### src/rtl/simplerisc_pkg.sv
// -----------------------------------------------------------------------------
// simplerisc_pkg
// Shared types and constants for the SimpleRISC multi-cycle control path:
//   state_e          sequencer state encoding
//   OP_*             opcodes the sequencer treats specially
//   WB_*             register-file write-back source select encodings
//   PC_*             next-PC source select encodings
//   is_long_op()     true for opcodes that run on the multi-cycle divider
// -----------------------------------------------------------------------------
package simplerisc_pkg;

   typedef enum logic [2:0] {
      FETCH  = 3'd0,
      DECODE = 3'd1,
      EXEC   = 3'd2,
      MEM    = 3'd3,
      WB     = 3'd4,
      FAULT  = 3'd5
   } state_e;

   localparam logic [4:0] OP_DIV  = 5'b00011;
   localparam logic [4:0] OP_MOD  = 5'b00100;
   localparam logic [4:0] OP_CMP  = 5'b00101;
   // Highest defined opcode; anything above it is illegal.
   localparam logic [4:0] OP_LAST = 5'b10100;

   localparam logic [1:0] WB_ALU  = 2'd0;
   localparam logic [1:0] WB_LOAD = 2'd1;
   localparam logic [1:0] WB_PC4  = 2'd2;

   localparam logic [1:0] PC_PLUS4  = 2'd0;
   localparam logic [1:0] PC_BRANCH = 2'd1;
   localparam logic [1:0] PC_RET    = 2'd2;

   function automatic logic is_long_op(input logic [4:0] op);
      return (op == OP_DIV) || (op == OP_MOD);
   endfunction

endpackage

### src/rtl/simplerisc_branch_resolve.sv
// -----------------------------------------------------------------------------
// simplerisc_branch_resolve
// Combinational next-PC source selection for the retire cycle.
// Ports:
//   is_ret, is_ubranch, is_call, is_beq, is_bgt  decoded flags of current IR
//   flag_e, flag_gt                              architectural (registered) flags
//   pc_sel                                       PC_RET / PC_BRANCH / PC_PLUS4
// -----------------------------------------------------------------------------
module simplerisc_branch_resolve
   import simplerisc_pkg::*;
(
   input  logic       is_ret,
   input  logic       is_ubranch,
   input  logic       is_call,
   input  logic       is_beq,
   input  logic       is_bgt,
   input  logic       flag_e,
   input  logic       flag_gt,
   output logic [1:0] pc_sel
);

   always_comb begin
      pc_sel = PC_PLUS4;
      if (is_ret) begin
         pc_sel = PC_RET;
      end else if (is_ubranch || is_call || (is_beq && flag_e) || (is_bgt && flag_gt)) begin
         pc_sel = PC_BRANCH;
      end
   end

endmodule

### src/rtl/simplerisc_multicycle_sequencer.sv
// -----------------------------------------------------------------------------
// simplerisc_multicycle_sequencer
// Multi-cycle control FSM for SimpleRISC: FETCH -> DECODE -> EXEC -> [MEM] ->
// [WB], with memory handshakes, divider start/wait, condition flags and the
// PC/IR/register-file write strobes. A memory wait longer than MEM_TIMEOUT
// cycles, or an illegal opcode, parks the sequencer in FAULT until reset.
// Ports:
//   clk, rst_n                  clock, asynchronous active-low reset
//   ir_opcode, is_*             current instruction opcode and decoded flags
//   alu_flag_e, alu_flag_gt     compare results, sampled at cmp EXEC exit
//   alu_done                    divider completion pulse
//   imem_ack, dmem_ack          memory acknowledge pulses
//   imem_req, dmem_req, dmem_we memory requests (dmem_we = store)
//   ir_we, alu_start, rf_we     IR load, divider start, register write
//   wb_sel, pc_we, pc_sel       write-back source, PC update and source
//   flag_e, flag_gt             architectural flags
//   instr_retired, fault        retire pulse, sticky fault
// -----------------------------------------------------------------------------
module simplerisc_multicycle_sequencer
   import simplerisc_pkg::*;
#(
   parameter int MEM_TIMEOUT = 255,
   parameter int TMO_W       = 8
)(
   input  logic       clk,
   input  logic       rst_n,
   input  logic [4:0] ir_opcode,
   input  logic       is_ret,
   input  logic       is_st,
   input  logic       is_wb,
   input  logic       is_beq,
   input  logic       is_bgt,
   input  logic       is_ubranch,
   input  logic       is_ld,
   input  logic       is_call,
   input  logic       alu_flag_e,
   input  logic       alu_flag_gt,
   input  logic       alu_done,
   input  logic       imem_ack,
   input  logic       dmem_ack,
   output logic       imem_req,
   output logic       dmem_req,
   output logic       dmem_we,
   output logic       ir_we,
   output logic       alu_start,
   output logic       rf_we,
   output logic [1:0] wb_sel,
   output logic       pc_we,
   output logic [1:0] pc_sel,
   output logic       flag_e,
   output logic       flag_gt,
   output logic       instr_retired,
   output logic       fault
);

   state_e           state, state_nx;
   logic             armed;       // low during reset and until the first edge after release
   logic             exec_first;  // first cycle of EXEC
   logic [TMO_W-1:0] tmo_cnt;
   logic             tmo_expired;
   logic             waiting;
   logic             retire;
   logic             load_flags;
   logic [1:0]       br_sel;

   simplerisc_branch_resolve u_branch_resolve (
      .is_ret     (is_ret),
      .is_ubranch (is_ubranch),
      .is_call    (is_call),
      .is_beq     (is_beq),
      .is_bgt     (is_bgt),
      .flag_e     (flag_e),
      .flag_gt    (flag_gt),
      .pc_sel     (br_sel)
   );

   // The final permitted waiting cycle: an ack here is still honoured,
   // otherwise the request is abandoned at this edge.
   assign tmo_expired = (tmo_cnt == TMO_W'(MEM_TIMEOUT - 1));

   always_comb begin
      state_nx   = state;
      imem_req   = 1'b0;
      dmem_req   = 1'b0;
      dmem_we    = 1'b0;
      ir_we      = 1'b0;
      alu_start  = 1'b0;
      rf_we      = 1'b0;
      wb_sel     = WB_ALU;
      fault      = 1'b0;
      waiting    = 1'b0;
      retire     = 1'b0;
      load_flags = 1'b0;
      // Gating on armed keeps every output low while reset is held, since the
      // reset state is FETCH and would otherwise raise imem_req immediately.
      if (armed) begin
         case (state)
            FETCH: begin
               imem_req = 1'b1;
               if (imem_ack) begin
                  ir_we    = 1'b1;
                  state_nx = DECODE;
               end else begin
                  waiting = 1'b1;
                  if (tmo_expired) state_nx = FAULT;
               end
            end
            DECODE: begin
               state_nx = (ir_opcode > OP_LAST) ? FAULT : EXEC;
            end
            EXEC: begin
               alu_start = is_long_op(ir_opcode) && exec_first;
               if (!is_long_op(ir_opcode) || alu_done) begin
                  load_flags = (ir_opcode == OP_CMP);
                  if (is_ld || is_st) begin
                     state_nx = MEM;
                  end else if (is_wb) begin
                     state_nx = WB;
                  end else begin
                     retire   = 1'b1;
                     state_nx = FETCH;
                  end
               end
            end
            MEM: begin
               dmem_req = 1'b1;
               dmem_we  = is_st;
               if (dmem_ack) begin
                  if (is_st) begin
                     retire   = 1'b1;
                     state_nx = FETCH;
                  end else begin
                     state_nx = WB;
                  end
               end else begin
                  waiting = 1'b1;
                  if (tmo_expired) state_nx = FAULT;
               end
            end
            WB: begin
               rf_we    = 1'b1;
               wb_sel   = is_call ? WB_PC4 : (is_ld ? WB_LOAD : WB_ALU);
               retire   = 1'b1;
               state_nx = FETCH;
            end
            FAULT: begin
               fault = 1'b1;
            end
            default: begin
               state_nx = FAULT;
            end
         endcase
      end
      pc_we         = retire;
      instr_retired = retire;
      pc_sel        = retire ? br_sel : PC_PLUS4;
   end

   always_ff @(posedge clk or negedge rst_n) begin
      if (!rst_n) begin
         state      <= FETCH;
         armed      <= 1'b0;
         exec_first <= 1'b0;
         tmo_cnt    <= '0;
         flag_e     <= 1'b0;
         flag_gt    <= 1'b0;
      end else begin
         armed      <= 1'b1;
         state      <= state_nx;
         exec_first <= (state == DECODE) && (state_nx == EXEC);
         if ((state_nx != state) && ((state_nx == FETCH) || (state_nx == MEM))) begin
            tmo_cnt <= '0;
         end else if (waiting) begin
            tmo_cnt <= tmo_cnt + TMO_W'(1);
         end
         if (load_flags) begin
            flag_e  <= alu_flag_e;
            flag_gt <= alu_flag_gt;
         end
      end
   end

endmodule

### config.mk
export PLATFORM = ihp-sg13g2
export DESIGN_NAME = simplerisc_multicycle_sequencer
export DESIGN_NICKNAME = d
export VERILOG_FILES = /design/src/rtl/simplerisc_pkg.sv /design/src/rtl/simplerisc_branch_resolve.sv /design/src/rtl/simplerisc_multicycle_sequencer.sv
export SDC_FILE = /design/constraint.sdc
export NUM_CORES = 1
export LEC_CHECK = 0
export BUFFER_PORTS_ARGS = -buffer_cell sg13g2_buf_2
export CAP_MARGIN = 15
export CORE_UTILIZATION = 47
export DETAILED_ROUTE_END_ITERATION = 7
export GPL_TIMING_DRIVEN = 0
export PLACE_DENSITY = 0.83
export SLEW_MARGIN = 20
export SYNTH_ARGS = -nofsm -noshare
export SYNTH_HDL_FRONTEND = slang
export SYNTH_HIERARCHICAL = 1
export SYNTH_SLANG_ARGS = --single-unit
### constraint.sdc
create_clock -name clk -period 1.71 [get_ports clk]
set_input_delay 0.342 -clock clk [delete_from_list [all_inputs] [get_ports clk]]
set_output_delay 0.342 -clock clk [all_outputs]
set_load 0.05 [all_outputs]
* Yosys cells after proc, flatten, opt, wreduce, memory -nomap -nowiden *
Cells that the tools add are included.

word-level totals
  flip-flop bits (word level) = 15

operators by class
  add/sub/neg operators = 1
  order comparisons = 1
  equality and inequality tests = 12
  muxes and demuxes = 48
  reduce and logical (&&, ||, !) cells = 16

operators with widths
  cell                   count
  $mux W1                29
  $mux W3                9
  $pmux W3 S6            1
  $mux W8                2
  $eq A3 B2 Y1 const B   4
  $eq A5 B3 Y1 const B   2
  $mux W2                5
  $add A8 B1 Y8 const B  1
  $eq A8 B8 Y1 const B   1
  $logic_or A1 B1 Y1     7
  $eq A3 B3 Y1 const B   2
  $logic_not A3 Y1       2
  $eq A5 B2 Y1 const B   1
  $gt A5 B5 Y1 const B   1
  $logic_and A1 B1 Y1    5
  $eq A3 B1 Y1 const B   1
  $ne A3 B3 Y1           1
  $pmux W1 S3            1
  $pmux W1 S2            1
  $reduce_bool A2 Y1     1
  $logic_not A1 Y1       1

* Depth between registers and ports, before layout *
Gate-level depths: netlist of the first run.

  depth in word-level cells = 11
  gate-level depth with buffers = 8
  depth with buffers taken out = 6

* Hierarchy *
The synthesis of the first run kept the hierarchy.

modules (own cells, without submodules)
  module                           times used  cells an instance  area each (um2)  sequential area each (um2)
  simplerisc_multicycle_sequencer  1           141                2006.6           734.8
  simplerisc_branch_resolve        1           4                  38.1             0.0

* Worst setup path after synthesis of the first run *
OpenSTA, ideal clock, no wires.

  path kind = input to output
  start point = input ir_opcode[0]
  end point = output pc_we
  arrival = 1.298 ns
  setup slack = 0.070 ns
  cell stages on the path = 7
  cell sequence = nor2b_1 a22oi_1 o21ai_1 o21ai_1 a21oi_1 inv_1 buf_1

between the ends
  longest elaborated chain between the ends = 7
  elaborated cells between the ends (all ways) = 8
  classes of those cells = 2 x eq/ne; 3 x mux; 3 x reduce/logical

ends and longest elaborated chain
  what                                                 line                                    source
  start, declared                                      simplerisc_multicycle_sequencer.sv:27   input logic [4:0] ir_opcode,
  $eq A5 B2 Y1 / $eq A5 B3 Y1 (equally long branches)  simplerisc_pkg.sv:36                    return (op == OP_DIV) || (op == OP_MOD);
  $logic_or A1 B1 Y1 *                                 simplerisc_pkg.sv:36
  $logic_not A1 Y1 *                                   simplerisc_multicycle_sequencer.sv:113  if (!is_long_op(ir_opcode) || alu_done) begin
  $logic_or A1 B1 Y1 *                                 simplerisc_multicycle_sequencer.sv:113
  $mux W1 *                                            simplerisc_multicycle_sequencer.sv:113
  $pmux W1 S3 *                                        simplerisc_multicycle_sequencer.sv:97   case (state)
  $mux W1 *                                            simplerisc_multicycle_sequencer.sv:96   if (armed) begin
  end, declared                                        simplerisc_multicycle_sequencer.sv:48   output logic pc_we,

Every way passes the cells marked *; elsewhere a longest branch is shown, timed or not.

* Final worst setup path of the first run *
  start point = register state[0]
  end point = output pc_we

between the ends
  longest elaborated chain between the ends = 3
  elaborated cells between the ends (all ways) = 5
  classes of those cells = 3 x eq/ne; 2 x mux

ends and longest elaborated chain
  what                                                 line                                    source
  start, declared                                      simplerisc_multicycle_sequencer.sv:56   state_e state, state_nx;
  start signal, assigned                               simplerisc_multicycle_sequencer.sv:169  state <= state_nx;
  $eq A3 B3 Y1 / $eq A3 B2 Y1 (equally long branches)  simplerisc_multicycle_sequencer.sv:97
  $pmux W1 S3 *                                        simplerisc_multicycle_sequencer.sv:97
  $mux W1 *                                            simplerisc_multicycle_sequencer.sv:96

Marks and branches as above.

==> summary.txt, run 1 <==
Die width -> 101 um
Crit path capture type -> output port
Combinational group share of total power -> 46.6%
Diodes inserted -> 0
Worst-Margin Slew -> 232 ps
Final Setup Violations -> 0
CTS tree -> built
Register bit total from synthesis -> 15
FF-to-FF End -> tmo_cnt[7]
Htree depth -> 2
Sequential share of power -> 43.1%
CP Buf/Inv Count -> 4
R2r worst-path depth -> 8
# rows -> 17
Worst r2r src -> state[0]
DRC Markers -> 0
Vias in the first global route -> 1159
Mapped cell area -> 2040 sq um
Family with the most delay on the worst path -> compound AO/OA/AOI/OAI gates
Critical Path Fanout Max -> 4
Worst-path clk slew -> 50 ps
RePlAce Congestion -> 0.517
Final worst path period share -> 93.9%
1st-iter DRT viols -> 92
Post-route ant nets -> 0
Drt total wl -> 4550 um
Critical Path Stages -> 9
Fin Clk Skew -> 4.92 ps
Sw Pwr -> 472 uW
Hold Path Class -> reg2reg
Fmax -> 0.623 GHz
PwrDens -> 536 nW/um^2
Final min period -> 1610 ps
Initial Util -> 48.7%
Global-route usage over all layers -> 6.31%
Height of the die -> 101 um
Ys flop type -> dfrbpq_1
Tap Count -> 0
Setup crit start kind -> flop
Routed WL per cell -> 23.5 um
Via density -> 6.08
Sequential area share after synthesis -> 35.9%
Max-fanout violation count -> 0
Sink Count -> 15
First-pass GRT wire length -> 7280 um
Crit-path cells -> buf_8 > or2_1 > nor2_2 > o21ai_1 > o21ai_1 > a21oi_2 > inv_1 > buf_1 > buf_4
Largest net degree at the start of global routing -> 9
Syn Area/Cell -> 14.1 sq um
Placed Cells -> 185
Worst R2R Setup Slack -> 230 ps
Nets -> 215
Pins Over Slew Limit -> 0
DRT Pass-1 Iters -> 4
Power Internal -> 864 uW
Most common cell on crit path -> o21ai_1
Warnings from Yosys -> 4
Crit-path max cell delay -> 190 ps
Antenna violations before repair -> 0
Layout cell share with drive strength beyond 1 -> 27.3%
Setup_tns -> 0 ps
Full die area -> 10200 sq um
Max-cap viol count -> 0
Core area -> 4190 sq um
Peak supply drop -> 5.33 mV
Arrival @ worst endpoint -> 1260 ps
Design area -> 2490 sq um
Setup CP Type -> reg2out
# port buffers -> 34
Synth-to-Final Area Change -> 21.7%
Final Util -> 59.3%
Worst slack, placed -> 58.7 ps
Aggregate global routing overflow -> 0
Max clock buf depth -> 2
Final std cells w/o fill -> 194
Final WS setup -> 104 ps
TritonCTS Buffers -> 5
Share of total power in the clock network -> 10.3%
Syn Nets -> 165
Post-synthesis cell count -> 145
Sw Share -> 35.3%
Final Hold Viols -> 0
Ports -> 35
Post-DP HPWL -> 3660 um
Synth cell types -> 33
Setup crit start -> state[0]
Clk Latency, worst-skew pair -> 180 ps
Status -> completed
Placed instance area -> 2400 sq um
Relative slew slack -> 90.7%
Worst EP required -> 1370 ps
CP max stage cell -> dfrbpq_1
Clk root buf -> buf_2
Leakage -> 0.120 uW
Worst Setup EP -> pc_we
Routed vias -> 1180
[cells by family after synthesis]
logic type             after synthesis  share of synthesized area, %
AND/OR/NAND/NOR                     70                          32.6
AO/OA/AOI/OAI                       31                          15.5
buffers and inverters               17                          7.28
flip-flops                          15                          35.9
XOR/XNOR                             8                          5.68
multiplexers                         3                          2.66
other                                1                         0.355
[repair_timing]
action,in CTS,in global routing
hold buffers,0,0
endpoints found under the setup margin,0,4
setup buffers,0,3
gates resized for setup,0,5
[per-layer routing]
metal / track usage [%] / vias to the layer above / share of wire, % / wire [um]
Metal5: 0 / - / 0 / 0
Metal4: 0 / 0 / 5.6 / 257
Metal3: 8.61 / 56 / 37 / 1690
Metal2: 18.0 / 517 / 57 / 2610
Metal1: - / 607 / - / -
[power by group through the flow]
stage	logic, uW	clock network, uW	registers (uW)
after detailed placement	600	0	582
after global routing	682	153	580
after floorplan	439	0	585
after global placement	568	0	580
final	622	137	576
after CTS	603	142	575
[Yosys cell counts, types with 4 or more instances]
| cell | number | share of area, % |
|---|---|---|
| a21oi_1 | 10 | 4.4 |
| and2_1 | 9 | 4.0 |
| buf_1 | 4 | 1.4 |
| dfrbpq_1 | 15 | 36 |
| inv_1 | 9 | 2.4 |
| nand2_1 | 10 | 3.5 |
| nand2b_1 | 4 | 1.8 |
| nand3_1 | 6 | 2.7 |
| nor2_1 | 6 | 2.1 |
| nor2b_1 | 6 | 2.7 |
| nor3_1 | 7 | 3.1 |
| o21ai_1 | 12 | 5.3 |
| or2_1 | 5 | 2.2 |
| or3_1 | 4 | 2.5 |
| xor2_1 | 5 | 3.5 |
[registers in the layout (all words and copies together), names as in the netlist]
signal      cells
flag_gt         1
state           3
armed           1
flag_e          1
tmo_cnt         8
exec_first      1
[how the worst min path moves through the flow]
stage	start	end	slack (ps)	depth (start not counted)
2_1_floorplan	tmo_cnt[0]	tmo_cnt[0]	310	2
4_1_cts	flag_gt	flag_gt	350	1
3_3_place_gp	flag_gt	flag_gt	320	1
5_1_grt	alu_flag_e	flag_e	360	2
3_5_place_dp	flag_gt	flag_gt	330	1
6_report	flag_gt	flag_gt	340	1
[layout make-up]
type / count / area (sq um)
clock inverters: 1 / 5.44
multi-input cells: 112 / 1170
plain buffers: 8 / 99.8
repair buffers: 43 / 381
tie cells: 1 / 7.26
inverters: 9 / 49.0
clock buffers: 5 / 45.4
flip-flops and latches: 15 / 735
fillers: 236 / 1710
[stage by stage]
stage / hold slack (ps) / total power, uW
finish: 337 / 1340
global route: 356 / 1420
CTS: 346 / 1320
detailed placement: 328 / 1180
global placement: 324 / 1150
floorplan: 313 / 1020
[placed cells by master, fill, tap and decap left out, types with 4 or more instances in the layout]
master    instances
buf_2            40
dfrbpq_1         15
nor2b_1           6
nand2b_1          4
nand2_1          10
nor3_1            7
inv_1            10
or2_1             5
nand3_1           6
a21oi_1           9
xor2_1            5
and2_1            9
nor2_1            4
buf_1            12
or3_1             4
o21ai_1          12
[worst register-to-register path: cells and delay by family (launching register included)]
kind / cells / stage delay, ps
simple gates: 3 / 590
buf+inv: 2 / 220
compound gates: 2 / 210
flops: 1 / 200
xor+xnor: 1 / 140
Power figures use the tool's default switching activity.
==> run 2: changes to the inputs <==
==> constraint.sdc (replaced) <==
create_clock -name clk -period 1.7 [get_ports clk]
set_input_delay 0.34 -clock clk [delete_from_list [all_inputs] [get_ports clk]]
set_output_delay 0.34 -clock clk [all_outputs]
set_load 0.05 [all_outputs]
==> summary.txt, run 2 (synthesis gave the netlist of run 1 again) <==
Tap Count -> 0
Synth-to-Final Area Change -> 21.8%
Largest regs -> tmo_cnt x8, state x3
Setup_tns -> 0 ps
Peak supply drop -> 5.36 mV
Aggregate global routing overflow -> 0
CTS tree -> built
Ports -> 35
Layout cell share with drive strength beyond 1 -> 27.8%
Status -> completed
Fmax -> 0.623 GHz
Diodes inserted -> 0
Drt total wl -> 4550 um
DRC Markers -> 0
DRT Pass-1 Iters -> 4
Height of the die -> 101 um
Max reg flops -> 8
First-pass GRT wire length -> 7280 um
Worst r2r src -> state[0]
Worst-Margin Slew -> 233 ps
R2r worst-path depth -> 8
Routed WL per cell -> 23.5 um
Final Setup Violations -> 0
Vias in the first global route -> 1159
Htree depth -> 2
HP Start -> flag_gt
TritonCTS Buffers -> 5
Commonest non-fill, non-tap cell in the layout -> buf_2
Final Hold Viols -> 0
Final min period -> 1600 ps
Critical Path Fanout Max -> 4
Final Power -> 1340 uW
Initial Util -> 48.7%
FILL cells -> 237
Routed vias -> 1182
# port buffers -> 34
Worst-path clk slew -> 50 ps
Antenna violations before repair -> 0
Setup CP Type -> reg2out
Worst EP required -> 1360 ps
Hold Slack -> 337 ps
Sink Count -> 15
Hold Path Stages -> 1
Clk Latency, worst-skew pair -> 180 ps
Hold_buf cts -> 0
Max-cap viol count -> 0
Post-route ant nets -> 0
PwrDens -> 540 nW/um^2
RePlAce Congestion -> 0.517
Max-fanout violation count -> 0
Leakage -> 0.120 uW
Most frequent cells in the layout -> buf_2 (40), dfrbpq_1 (14), buf_1 (12), o21ai_1 (12)
Biggest register -> tmo_cnt
Crit path capture type -> output port
Final worst path period share -> 94.4%
Setup crit start kind -> flop
Global-route usage over all layers -> 6.31%
Via density -> 6.09
Core area -> 4190 sq um
Relative slew slack -> 90.7%
Clk root buf -> buf_2
Hold Path Class -> reg2reg
Die width -> 101 um
Arrival @ worst endpoint -> 1260 ps
Largest net degree at the start of global routing -> 9
Full die area -> 10200 sq um
Pins Over Slew Limit -> 0
1st-iter DRT viols -> 92
Nets -> 215
Max clock buf depth -> 2
# rows -> 17
Fin Clk Skew -> 4.94 ps
Post-DP HPWL -> 3660 um
Setup crit start -> state[0]
==> run 2: cell types whose count changed in the layout (fill, tap and decap cells not counted) <==
cell      previous run  this run
dfrbpq_2             0         1
dfrbpq_1            15        14
==> run 2: where the power goes <==
group          switching, uW  internal (uW)
Clock                   78.3           59.8
Combinational            368            257
Sequential              27.9            553
Total                    474            871
==> run 2: worst paths after layout <==
check	endpoint	slack (ps)
max in group asynchronous	tmo_cnt[4]	830
worst max register to register	tmo_cnt[7]	220
worst max-delay path	pc_we	100
worst min-delay path	flag_gt	340
worst min register to register	flag_gt	340
min in group asynchronous	state[1]	580
==> run 2: final cells by class <==
type | instances | area, sq um | share of cell area (%)
clock buffer | 5 | 45.4 | 1.82
buffer | 8 | 99.8 | 4.01
multi-input combinational | 112 | 1170 | 46.8
inverter | 9 | 49.0 | 1.97
timing repair buffer | 43 | 381 | 15.3
tie | 1 | 7.26 | 0.291
clock inverter | 1 | 5.44 | 0.218
sequential | 15 | 737 | 29.6
==> run 2: stage by stage <==
stage | util (%) | cells | instance area [sq um] | worst slack, ps
final | 59.4 | 194 | 2490 | 95.5
after global routing | 59.4 | 194 | 2490 | -37.2
after CTS | 58.3 | 191 | 2450 | 11.6
after detailed placement | 57.1 | 185 | 2400 | 52.7
after global placement | 56.1 | 179 | 2350 | 98.7
after floorplan | - | 145 | 2040 | 64.0
==> run 2: timing repair <==
item / in CTS / in global routing
setup buffers: 0 / 3
setup endpoints to repair: 0 / 4
resized for setup: 0 / 6
==> run 2: routing by layer <==
metal	wire [um]	global-route usage [%]	share of wire [%]
Metal5	0	0	0
Metal4	268	0	5.9
Metal3	1690	8.61	37
Metal2	2590	18.0	57
==> run 2: worst max-delay path, cell delays in order, from the launching register on <==
cell,delay [ps]
dfrbpq_1,190
buf_8,80
or2_1,140
nor2_2,100
o21ai_1,100
o21ai_1,140
a21oi_2,100
inv_1,50
buf_1,70
buf_4,120
==> run 3: changes to the inputs <==
==> constraint.sdc (replaced) <==
create_clock -name clk -period 1.5 [get_ports clk]
set_input_delay 0.3 -clock clk [delete_from_list [all_inputs] [get_ports clk]]
set_output_delay 0.3 -clock clk [all_outputs]
set_load 0.05 [all_outputs]
==> summary.txt, run 3 (synthesis gave the netlist of run 1 again) <==
Tap Count -> 0
Layout cell share with drive strength beyond 1 -> 31.8%
TritonCTS Buffers -> 5
Worst EP required -> 1550 ps
Crit-path cells -> buf_4 > buf_2 > and2_1 > o21ai_1 > nand4_1 > a221oi_1 > buf_4 > a21oi_1
Clk root buf -> buf_2
Die width -> 101 um
Diodes inserted -> 0
Routed vias -> 1302
Hold Path Class -> in2reg
Drt total wl -> 4800 um
Synth-to-Final Area Change -> 31.1%
Family with the most delay on the worst path -> compound AO/OA/AOI/OAI gates
Worst-path clk slew -> 50 ps
Aggregate global routing overflow -> 0
Final Setup Violations -> 0
Global-route usage over all layers -> 6.30%
CTS tree -> built
Peak supply drop -> 3.72 mV
PwrDens -> 629 nW/um^2
Setup CP Type -> reg2reg
FILL cells -> 222
First-pass GRT wire length -> 7390 um
RSZ-0062 raised after global routing -> yes
Arrival @ worst endpoint -> 1530 ps
Routed WL per cell -> 23.9 um
DRT Pass-1 Iters -> 4
CP Buf/Inv Count -> 3
Critical Path Fanout Max -> 8
Fin Clk Skew -> 5.80 ps
Post-route ant nets -> 0
Final min period -> 1480 ps
Final Hold Viols -> 0
Clk Latency, worst-skew pair -> 180 ps
Initial Util -> 48.7%
Final Util -> 63.9%
Via density -> 6.48
CP max stage cell -> dfrbpq_1
Setup_tns -> 0 ps
Fmax -> 0.677 GHz
Combinational group share of total power -> 51.6%
Status -> completed
Max clock buf depth -> 2
# port buffers -> 34
Most frequent cells in the layout -> buf_2 (38), buf_1 (14), dfrbpq_1 (13)
Largest net degree at the start of global routing -> 9
Multi-input gate area -> 1180 sq um
Sw Share -> 34.9%
Commonest non-fill, non-tap cell in the layout -> buf_2
Antenna violations before repair -> 0
Max-cap viol count -> 0
Max reg flops -> 8
Relative slew slack -> 90.8%
Ports -> 35
Power Internal -> 1100 uW
Post-DP HPWL -> 3680 um
# rows -> 17
Setup crit start kind -> flop
Sink Count -> 15
DRC Markers -> 0
Nets -> 222
Largest regs -> tmo_cnt x8, state x3
Height of the die -> 101 um
Final worst path period share -> 98.5%
Crit path capture type -> flop
Crit-path max cell delay -> 210 ps
Biggest register -> tmo_cnt
Worst-Margin Slew -> 231 ps
Full die area -> 10200 sq um
Most common cell on crit path -> buf_4
Pins Over Slew Limit -> 0
Leakage -> 0.114 uW
Sw Pwr -> 588 uW
Max-fanout violation count -> 0
Hold_buf cts -> 0
Core area -> 4190 sq um
Sequential cell area -> 738 sq um
Share of total power in the clock network -> 9.1%
1st-iter DRT viols -> 127
Sequential share of power -> 39.3%
Vias in the first global route -> 1190
Htree depth -> 2
RePlAce Congestion -> 0.541
[run 3: layer usage]
metal	global-route usage [%]	part of all wire (%)	up-vias	wire length, um
Metal1	-	-	623	-
Metal2	17.7	56	620	2680
Metal3	8.78	38	57	1850
Metal4	0	5.6	2	271
Metal5	0	0.25	-	12
[run 3: final timing paths]
kind                              from          to  slack, ps  depth (start not counted)
max in group asynchronous        rst_n  exec_first        920                          2
hold / removal             alu_flag_gt     flag_gt        320                          2
setup / recovery              state[2]  tmo_cnt[3]         20                          8
hold reg to reg                flag_gt     flag_gt        340                          1
min in group asynchronous        rst_n    state[0]        520                          2
setup reg to reg              state[2]  tmo_cnt[3]         20                          8
[run 3: area by class of cell]
| class | instances | share of cell area [%] |
|---|---|---|
| multi-input combinational | 112 | 43.9 |
| sequential | 15 | 27.6 |
| timing repair buffer | 50 | 20.4 |
| buffer | 8 | 4.06 |
| inverter | 9 | 1.90 |
| clock buffer | 5 | 1.69 |
| tie | 1 | 0.271 |
| clock inverter | 1 | 0.203 |
[run 3: power by group through the flow]
| stage | clock (uW) | combinational [uW] | sequential, uW |
|---|---|---|---|
| 2_1_floorplan | 0 | 507 | 667 |
| 3_3_place_gp | 0 | 654 | 663 |
| 3_5_place_dp | 0 | 696 | 664 |
| 4_1_cts | 155 | 725 | 659 |
| 5_1_grt | 175 | 930 | 665 |
| 6_report | 154 | 870 | 662 |
[run 3: timing repair]
| action | in CTS | in global routing |
|---|---|---|
| setup buffers | 3 | 7 |
| pin swaps | 3 | 11 |
| setup endpoints to repair | 4 | 15 |
| gates resized for setup | 7 | 19 |
[run 3: worst reg2reg max path, delay by kind of cell (launching register included)]
kind / cells / stage delay [ps]
and+or+nand+nor: 2 / 300
buffers and inverters: 3 / 380
AOI/OAI and AO/OA: 3 / 450
DFF: 1 / 210
[run 3: through the flow]
stage                     instances  total power (uW)  worst slack (ps)  hold WS (ps)  area, sq um
after global routing            201              1770             -83.2           306         2680
final                           201              1690              22.8           320         2680
after floorplan                 145              1170              31.1           313         2060
after detailed placement        185              1360              -106           328         2410
after global placement          179              1320             -73.8           322         2360
after CTS                       194              1540              2.97           318         2510
